--- src/rtl/adder32_if.sv ---
// Operand/result bundle for the adder32 arithmetic core.
interface adder32_if #(
  parameter int unsigned WIDTH = 32
);
  logic [WIDTH-1:0] A;
  logic [WIDTH-1:0] B;
  logic             Cin;
  logic [WIDTH-1:0] S;
  logic             Cout;

  modport master (output A, output B, output Cin, input S, input Cout);
  modport slave  (input A, input B, input Cin, output S, output Cout);
endinterface

--- src/rtl/adder32.sv ---
// adder32: WIDTH-bit adder with carry-in/carry-out and one registered
// output stage. Built from 4-bit carry-lookahead groups whose group
// carries ripple from group to group.
module adder32 #(
  parameter int unsigned WIDTH = 32
) (
  input  logic      clk,
  input  logic      rst_n,
  adder32_if.slave  bus
);

  localparam int unsigned NGROUPS = WIDTH / 4;

  logic [WIDTH-1:0] g;
  logic [WIDTH-1:0] p;
  logic [WIDTH-1:0] carry;
  logic [WIDTH-1:0] sum_c;
  logic             cout_c;
  logic             gcin;
  logic [3:0]       gg;
  logic [3:0]       pp;
  logic [4:1]       gc;

  logic [WIDTH-1:0] s_q;
  logic             cout_q;

  // Per-bit generate and propagate terms.
  always_comb begin
    g = bus.A & bus.B;
    p = bus.A ^ bus.B;
  end

  // Lookahead inside each 4-bit group; group carry-out feeds the next group.
  always_comb begin
    carry = '0;
    gcin  = bus.Cin;
    gg    = '0;
    pp    = '0;
    gc    = '0;
    for (int unsigned k = 0; k < NGROUPS; k++) begin
      gg    = g[4*k +: 4];
      pp    = p[4*k +: 4];
      gc[1] = gg[0] | (pp[0] & gcin);
      gc[2] = gg[1] | (pp[1] & gg[0]) | (pp[1] & pp[0] & gcin);
      gc[3] = gg[2] | (pp[2] & gg[1]) | (pp[2] & pp[1] & gg[0])
            | (pp[2] & pp[1] & pp[0] & gcin);
      gc[4] = gg[3] | (pp[3] & gg[2]) | (pp[3] & pp[2] & gg[1])
            | (pp[3] & pp[2] & pp[1] & gg[0])
            | (pp[3] & pp[2] & pp[1] & pp[0] & gcin);
      carry[4*k +: 4] = {gc[3], gc[2], gc[1], gcin};
      gcin = gc[4];
    end
    cout_c = gcin;
    sum_c  = p ^ carry;
  end

  // Output register: loads the combinational result every cycle.
  always_ff @(posedge clk or negedge rst_n) begin
    if (!rst_n) begin
      s_q    <= '0;
      cout_q <= 1'b0;
    end else begin
      s_q    <= sum_c;
      cout_q <= cout_c;
    end
  end

  assign bus.S    = s_q;
  assign bus.Cout = cout_q;

endmodule

--- src/flat_wrapper.sv ---
// flat-port wrapper written by rule: the top's interface ports become plain ports
module adder32_flat 
#(
  parameter int unsigned WIDTH = 32
)
  (clk, rst_n, bus_A, bus_B, bus_Cin, bus_S, bus_Cout);
  adder32_if #(.WIDTH(WIDTH)) bus_i ();
  input  logic clk;
  input  logic rst_n;
  input wire logic [$bits(bus_i.A)-1:0] bus_A;
  input wire logic [$bits(bus_i.B)-1:0] bus_B;
  input wire logic [$bits(bus_i.Cin)-1:0] bus_Cin;
  output wire logic [$bits(bus_i.S)-1:0] bus_S;
  output wire logic [$bits(bus_i.Cout)-1:0] bus_Cout;
  assign bus_i.A = bus_A;
  assign bus_i.B = bus_B;
  assign bus_i.Cin = bus_Cin;
  assign bus_S = bus_i.S;
  assign bus_Cout = bus_i.Cout;
  adder32 #(.WIDTH(WIDTH)) u_core (.clk(clk), .rst_n(rst_n), .bus(bus_i));
endmodule
--- config.mk ---
export PLATFORM = ihp-sg13g2
export DESIGN_NAME = adder32_flat
export DESIGN_NICKNAME = d
export VERILOG_FILES = /design/src/rtl/adder32_if.sv /design/src/rtl/adder32.sv /design/src/flat_wrapper.sv
export SDC_FILE = /design/constraint.sdc
export NUM_CORES = 1
export LEC_CHECK = 0
export BUFFER_PORTS_ARGS = -buffer_cell sg13g2_buf_2
export CAP_MARGIN = 20
export CORE_ASPECT_RATIO = 1.2
export CORE_MARGIN = 17
export CORE_UTILIZATION = 28
export CTS_CLUSTER_SIZE = 5
export DETAILED_ROUTE_END_ITERATION = 6
export SLEW_MARGIN = 40
export SYNTH_ARGS = -nofsm -noshare
export SYNTH_HDL_FRONTEND = slang
export SYNTH_SLANG_ARGS = --single-unit
export TNS_END_PERCENT = 20
--- constraint.sdc ---
create_clock -name clk -period 5.2 [get_ports clk]
set_input_delay 1.04 -clock clk [delete_from_list [all_inputs] [get_ports clk]]
set_output_delay 1.04 -clock clk [all_outputs]
set_load 0.005 [all_outputs]
* Yosys cells after proc, flatten, opt, wreduce, memory -nomap -nowiden
Index checks and enable logic that the tools add are counted.
Widths: inputs -> output; s select.
** Word-level totals
- Flip-flop bits (word level) :: 33
- Input port bits :: 67
- Output and inout port bits :: 33
- Logic and storage cells :: 213
** Operators by class
- Bitwise operators :: 211
** Operator list (count)
- $and 1x1->1 :: 128
- $or 1x1->1 :: 80
- $xor 32x32->32 :: 2
- $and 32x32->32 :: 1

* Depth between registers and ports, before layout
Gate-level depths: netlist of the first run.
- Depth after elaboration :: 21
- Depth in mapped cells :: 12
- Depth with buffers taken out :: 10

* Worst setup path after synthesis of the first run
OpenSTA, ideal clock, no wires.
- Kind :: input to register
- From :: input port bus_B[0]
- To :: register u_core.cout_q, in the netlist u_core.bus.Cout
- Library setup time :: 0.117 ns
- Data arrival time :: 2.360 ns
- Required time :: 5.083 ns
- Setup slack :: 2.723 ns
- Cell stages on the path :: 10
- Path buffers :: 0
- Cells stage by stage :: a21oi_2 -> or3_1 -> a221oi_1 -> nor4_1 -> o21ai_1 -> nand3_1 -> a221oi_1 -> a221oi_1 -> a221oi_1 -> nand2b_1
** Between the ends
- Cells in the longest elaborated chain, start to end :: 18
- Elaborated cells between the ends (all ways) :: 21
- Classes of those cells :: 21 x bitwise
** Ends and longest elaborated chain
- from (decl) :: RTL line flat_wrapper.sv:11 : input wire logic [$bits(bus_i.B)-1:0] bus_B;
- $and 32x32->32 or $xor 32x32->32 (tied branches) :: RTL line adder32.sv:29, adder32.sv:30
- $and 1x1->1 (on tied branches) :: RTL line adder32.sv:48, adder32.sv:49
- $or 1x1->1 or $and 1x1->1 (tied branches) :: RTL line adder32.sv:48, adder32.sv:49
- $or 1x1->1 * :: RTL line adder32.sv:49 : | (pp[3] & pp[2] & pp[1] & pp[0] & gcin);
- $and 1x1->1 * :: RTL line adder32.sv:49
- $or 1x1->1 * :: RTL line adder32.sv:49
- $and 1x1->1 * :: RTL line adder32.sv:49
- $or 1x1->1 * :: RTL line adder32.sv:49
- [... 3 more ...]
- $or 1x1->1 * :: RTL line adder32.sv:49
- $and 1x1->1 * :: RTL line adder32.sv:49
- $or 1x1->1 * :: RTL line adder32.sv:49
- $and 1x1->1 * :: RTL line adder32.sv:49
- $or 1x1->1 * :: RTL line adder32.sv:49
- $and 1x1->1 * :: RTL line adder32.sv:49
- $or 1x1->1 * :: RTL line adder32.sv:49
- via u_core.cout_c :: RTL line adder32.sv:18 : logic cout_c;
- to (signal assigned) :: RTL line adder32.sv:64 : cout_q <= cout_c;
- to (decl) :: RTL line adder32.sv:25 : logic cout_q;
Mark *: on every way through the listed nets, which the timed path passes. The rest lies on a longest branch.

* Worst setup path after layout of the first run
Same ends and word-level chain as after synthesis.

==> metrics.txt, run 1 <==
status completed; Hold Startpoint bus_A[0]; vias in the first global route 2362; setup TNS 0 ns; pins over their fanout limit 0; Vias/cell 5.583; Crit path top cell by count a221oi_1; Hold EP u_core.bus.S[0]; Setup-failing EPs final 0; DP HPWL 8418 um; Sequential Area 1617 sq um; Slew Limit Fails 0; H-tree Lvls 3; fin crit period 2.648 ns; CP cell instances buf_2 -> a21oi_2 -> or3_1 -> a221oi_1 -> nor4_1 -> o21ai_1 -> nand3_1 -> a221oi_1 -> a221oi_1 -> a221oi_1 -> nand2b_1; syn nets 369; DRT iter0 DRCs 87; share of cells above drive strength 1 26.43%; worst-case clock buffer depth 2; global route total overflow 0; Die Y 171.5 um; Layout area overhead 24.65%; CP peak stage delay 0.24 ns; critical path data required time 5.31 ns; clk sinks 33; DRC Markers 0; Tap Cells 0; gpl congestion 0.4891; die width 148.6 um; Lkg Pwr 618.2 nW; synthesized area 4409 sq um; global-route wire length before repair 14970 um; crit-path max FO 5; Clock transition at path regs 0.04 ns; worst min path class in2reg; crit path from bus_B[0]; slowest stage cell, crit path a221oi_1; post-synthesis sequential area ratio 36.67%; post-synth cell types 28; CP Launch Type primary input; Power per Cell Area 133.0 nW/um^2; Root Buffer buf_4; Multi-input gate area 2665 sq um; synthesized flop and latch total 33; Setup crit end kind flop; Mapped Avg Cell Area 14.60 sq um; antenna-violating nets left 0; WL/cell 23.83 um; worst slew pin tran 0.3199 ns; initial antenna violation count 0; Worst Path Buf+Inv 1; most frequent cells in the layout buf_2 (99), xnor2_1 (43), dfrbpq_1 (33); Finished Layout Cells 420; total iterations of the first detailed-routing run 4; final period utilization 50.93%; # resized after CTS 0; PortBufs 99; drt total wl 10010 um; worst setup path class in2reg; nets@finish 482; IO Count 100; Max Clock Freq 0.3776 GHz; RSZ-0062 raised after global routing false; hold depth 2; Core ar. 15110 sq um; n_diodes 0; commonest non-fill, non-tap cell in the layout buf_2; fillcell total 1027; CTS tree done; cells after synthesis 302; post-CTS setup buffer count 0; Vias 2345; DIE AREA 25470 sq um; Post-CTS Hold Buffers 0; Final Hold Fails 0; max-capacitance violation count 0; Warnings, synthesis 1; largest net degree at the start of global routing 9; VDD IR max 1.135 mV; row count 35; initial cell density of the core 29.17%; DP Cell Count 404; Slew HR 87.24%; GRT Resource Usage Total 5.247%; TritonCTS Buffers 9; Crit path arrival time 2.76 ns; Worst path top cell family by delay compound AO/OA/AOI/OAI gates
## synthesized netlist by cell type, drive strengths merged
cell	n	area [sq um]
nor4	3	32.66
a21oi	25	237.7
nand3	5	45.36
a21o	11	139.7
a221oi	9	130.6
inv	19	103.4
and2	5	45.36
nand3b	3	38.10
or3	3	38.10
xor2	21	304.8
nand2b	7	68.95
o21ai	31	281.2
and3	3	38.10
and4	1	14.52
nand2	27	196.0
or4	1	14.52
a22oi	6	65.09
buf	3	23.59
nor2b	5	45.36
xnor2	43	624.2
or2	6	54.43
nor2	23	166.9
nor3	8	72.58
nand4	1	10.89
dfrbpq	33	1617
## layer usage
metal | track usage, % | up-vias | wire [um]
Metal4 | 0 | 0 | 64
Metal2 | 13.53 | 1027 | 5685
Metal5 | 0 | - | 0
Metal3 | 8.071 | 24 | 4260
Metal1 | - | 1294 | -
## metrics by stage
stage                     cell area [sq um]  util, %  worst slack [ns]  hold slack [ns]  total power [mW]
final                                  5496    36.36             2.552           0.9928            0.7307
after global routing                   5496    36.36             2.394           0.9740            0.7717
after CTS                              5496    36.36             2.554           0.9833            0.7409
after detailed placement               5327    35.25             2.320            1.229            0.6014
after global placement                 5327    35.25             2.392            1.231            0.5978
after floorplan                        4409        -             2.723            1.124            0.5066
## logic make-up after synthesis
kind of cell	count (synthesis)	share of synthesized area [%]
flip-flops	33	36.67
AO/OA/AOI/OAI	82	19.38
AND/OR/NAND/NOR	101	20.00
XOR/XNOR	64	21.07
buffers and inverters	22	2.881
## worst max path at each step
stage	endpoint	slack, ns	depth (start not counted)
after global placement	u_core.bus.Cout	2.39	11
after detailed placement	u_core.bus.Cout	2.32	11
final	u_core.bus.Cout	2.55	11
after floorplan	u_core.bus.Cout	2.72	10
after CTS	u_core.bus.Cout	2.55	11
after global routing	u_core.bus.Cout	2.39	11
## power breakdown
| part | internal [mW] | total, mW | switching, mW |
|---|---|---|---|
| Sequential | 0.408 | 0.417 | 0.00822 |
| Combinational | 0.0891 | 0.179 | 0.0897 |
| Clock | 0.0674 | 0.135 | 0.0673 |
| Total | 0.565 | 0.731 | 0.165 |
## flip-flops by register name, indices dropped and copies added, names as in the netlist
name             cells
u_core.bus.Cout      1
u_core.bus.S        32
## layout make-up
cell class	instances	area share [%]
clock buffers	9	2.377
repair buffers	105	17.13
multi-input cells	247	48.50
flip-flops and latches	33	29.42
clock inverters	7	0.6933
inverters	19	1.882
(Power assumes the default switching activity.)
==> run 2: changes to the inputs <==
--- a/config.mk
+++ b/config.mk
@@ -5,6 +5,7 @@
 export SDC_FILE = /design/constraint.sdc
 export NUM_CORES = 1
 export LEC_CHECK = 0
+export ABC_AREA = 1
 export BUFFER_PORTS_ARGS = -buffer_cell sg13g2_buf_2
 export CAP_MARGIN = 20
 export CORE_ASPECT_RATIO = 1.2
==> constraint.sdc (replaced) <==
create_clock -name clk -period 2.57 [get_ports clk]
set_input_delay 0.514 -clock clk [delete_from_list [all_inputs] [get_ports clk]]
set_output_delay 0.514 -clock clk [all_outputs]
set_load 0.005 [all_outputs]
==> run 2 against run 1 <==
The run now ends with negative setup slack unresolved. Die area down 15%. Flip-flop and latch count stayed put. Synthesized cell count fell by 24%. Via count is 22% lower. Combinational power increased by 79%. First-iteration DRC count down 25%. Core utilization grew 5.8 points. Non-clock buffer count grew 64. Design area down 4.7%. Critical endpoint is now u_core.bus.S[31].
==> metrics.txt, run 2 <==
Power per Cell Area 268.4 nW/um^2 (+100%); placed instance area 4846 sq um (-9.0%); Setup-failing EPs final 10 (+10); Final Hold Fails 0 (unchanged); failing checks negative setup slack; Synth Flop Type dfrbpq_1; Synth top area share 45.27% (+8.6 points); largest net degree at the start of global routing 9 (unchanged); clk sinks 33 (unchanged); Synth area leader dfrbpq_1; Tap Cells 0 (unchanged); post-synthesis sequential area ratio 45.27% (+8.6 points); Die Y 157.7 um (-8.0%); PortBufs 99 (unchanged); pins over their fanout limit 0 (unchanged); antenna-violating nets left 0 (unchanged); max-capacitance violation count 0 (unchanged); Max Clock Freq 0.3048 GHz; Root Buffer buf_4; DIE AREA 21620 sq um (-15%); total iterations of the first detailed-routing run 4 (unchanged); post-synth cell types 15 (-46%); setup TNS -4.473 ns (-4.473 ns); slowest stage cell, crit path o21ai_1; Post-CTS Hold Buffers 0 (unchanged); commonest non-fill, non-tap cell in the layout buf_2; worst min path class in2reg; cells after synthesis 230 (-24%); Lkg Pwr 480.6 nW (-22%); most frequent cells in the layout buf_2 (96), buf_1 (70), nand2_1 (57); most common cell in the netlist nand2_1; DRC Markers 0 (unchanged); Synth top cells by count nand2_1 (58), nand2_2 (37), dfrbpq_1 (33); die width 137.1 um (-7.7%); Final WS setup -0.7108 ns (-3.262 ns); DRT iter0 DRCs 65 (-25%); Slew HR 90.93% (+3.7 points); IO Count 100 (unchanged); Crit path top cell by count nand2_2; crit path from bus_B[0]; status complete, but fails checks; row count 32 (-8.6%); worst slew pin tran 0.2273 ns (-0.09264 ns); global-route wire length before repair 11540 um (-23%); Crit path arrival time 3.39 ns (+0.63 ns); share of cells above drive strength 1 37.11% (+11 points); worst setup path class in2reg; synthesized flop and latch total 33 (unchanged); worst-case clock buffer depth 2 (unchanged); RSZ-0062 raised after global routing true; final period utilization 127.7%; Synth area leaders dfrbpq_1 (45%), xor2_1 (13%), nand2_1 (12%), nand2_2 (11%), xnor2_1 (6.9%); global route total overflow 0 (unchanged); vias in the first global route 1877 (-21%); CTS tree done; Layout area overhead 46.65%; Core ar. 12430 sq um (-18%); post-layout util 42.14% (+5.8 points); fillcell total 800 (-22%); H-tree Lvls 3 (unchanged); CP Launch Type primary input; Hold Startpoint bus_A[31]; synthesized area 3571 sq um (-19%); critical path data required time 2.68 ns (-2.63 ns); VDD IR max 3.275 mV (+190%); GRT Resource Usage Total 4.990% (-0.26 points); Setup WS pre-CTS -0.9979 ns (-3.318 ns); initial cell density of the core 28.74% (-0.43 points); DP HPWL 6410 um (-24%); Warnings, synthesis 1 (unchanged); TritonCTS Buffers 9 (unchanged); Sequential Area 1617 sq um (unchanged); crit-path max FO 3 (-2); nets@finish 477 (-1.0%); WL/cell 18.48 um (-22%); Setup crit end kind flop; gpl congestion 0.5136 (+5.0%); Vias 1831 (-22%); Vias/cell 4.412 (-21%); Clock transition at path regs 0.04 ns (about the same); initial antenna violation count 0 (unchanged); Multi-input gate area 1849 sq um (-31%); n_diodes 0 (unchanged); drt total wl 7670 um (-23%); syn nets 297 (-20%); Slew Limit Fails 0 (unchanged); Final Instance Area 5236 sq um (-4.7%); Largest register FFs 32 (unchanged); Mapped Avg Cell Area 15.52 sq um (+6.3%); fin crit period 3.281 ns; CP peak stage delay 0.10 ns (-0.14 ns)
[run 2: changes by cell type after synthesis, sizes merged, moves of 6 or more]
cell and delta:
xnor2 -26, a21o -11, nor2 -19, a22oi -6
a221oi -9, nand2 +68, nand2b -7, xor2 +10
o21ai -26, nor3 -8, a21oi -21
[run 2: metrics by stage]
step                hold WS, ns  std cells  total power, mW
finish                   0.4947        415            1.406
global route             0.4863        415            1.482
CTS                      0.4918        403            1.413
detailed placement       0.7284        381            1.134
global placement         0.7188        381            1.127
floorplan                0.6110        230           0.9633
[run 2: cell type report]
cell class              count  share of cell area, %
clock buffers               9                  2.495
multi-input cells         178                  35.31
clock inverters             7                 0.7277
flip-flops and latches     33                  30.87
repair buffers            169                  28.52
inverters                  19                  2.079
[run 2: worst paths after layout]
check	to	slack (ns)	cells past startpoint
worst max-delay path	u_core.bus.S[31]	-0.71	52
worst min-delay path	u_core.bus.Cout	0.49	3
min in group asynchronous	u_core.bus.S[26]	0.51	1
max in group asynchronous	u_core.bus.S[2]	1.51	3
[run 2: logic make-up after synthesis]
group           share of synthesized area (%)
simple gates                            29.88
xor+xnor                                19.51
compound gates                          2.287
buf+inv                                 3.049
flops                                   45.27
[run 2: repair_timing]
action	4_1_cts	5_1_grt
endpoints found under the setup margin	10	13
gates resized for setup	4	2
pin swaps	2	6
setup buffers	6	12
[run 2: critical path, delay by kind of cell]
family,cells,cell delay (ns)
buffers and inverters,1,0.05
AO/OA/AOI/OAI,1,0.10
AND/OR/NAND/NOR,50,2.74
[run 2: per-layer routing]
layer   routed length (um)  part of all wire, %  vias up  global-route usage [%]
Metal1                   -                    -     1089                       -
Metal2                4652                   61      725                   13.97
Metal3                2948                   38       17                   7.051
Metal4                  69                 0.90        0                       0
Metal5                   0                    0        -                       0
[run 2: report_power, final]
| group | internal (mW) | switching, mW |
|---|---|---|
| registers | 0.806 | 0.0144 |
| logic | 0.176 | 0.143 |
| clock network | 0.136 | 0.129 |
| total | 1.12 | 0.286 |
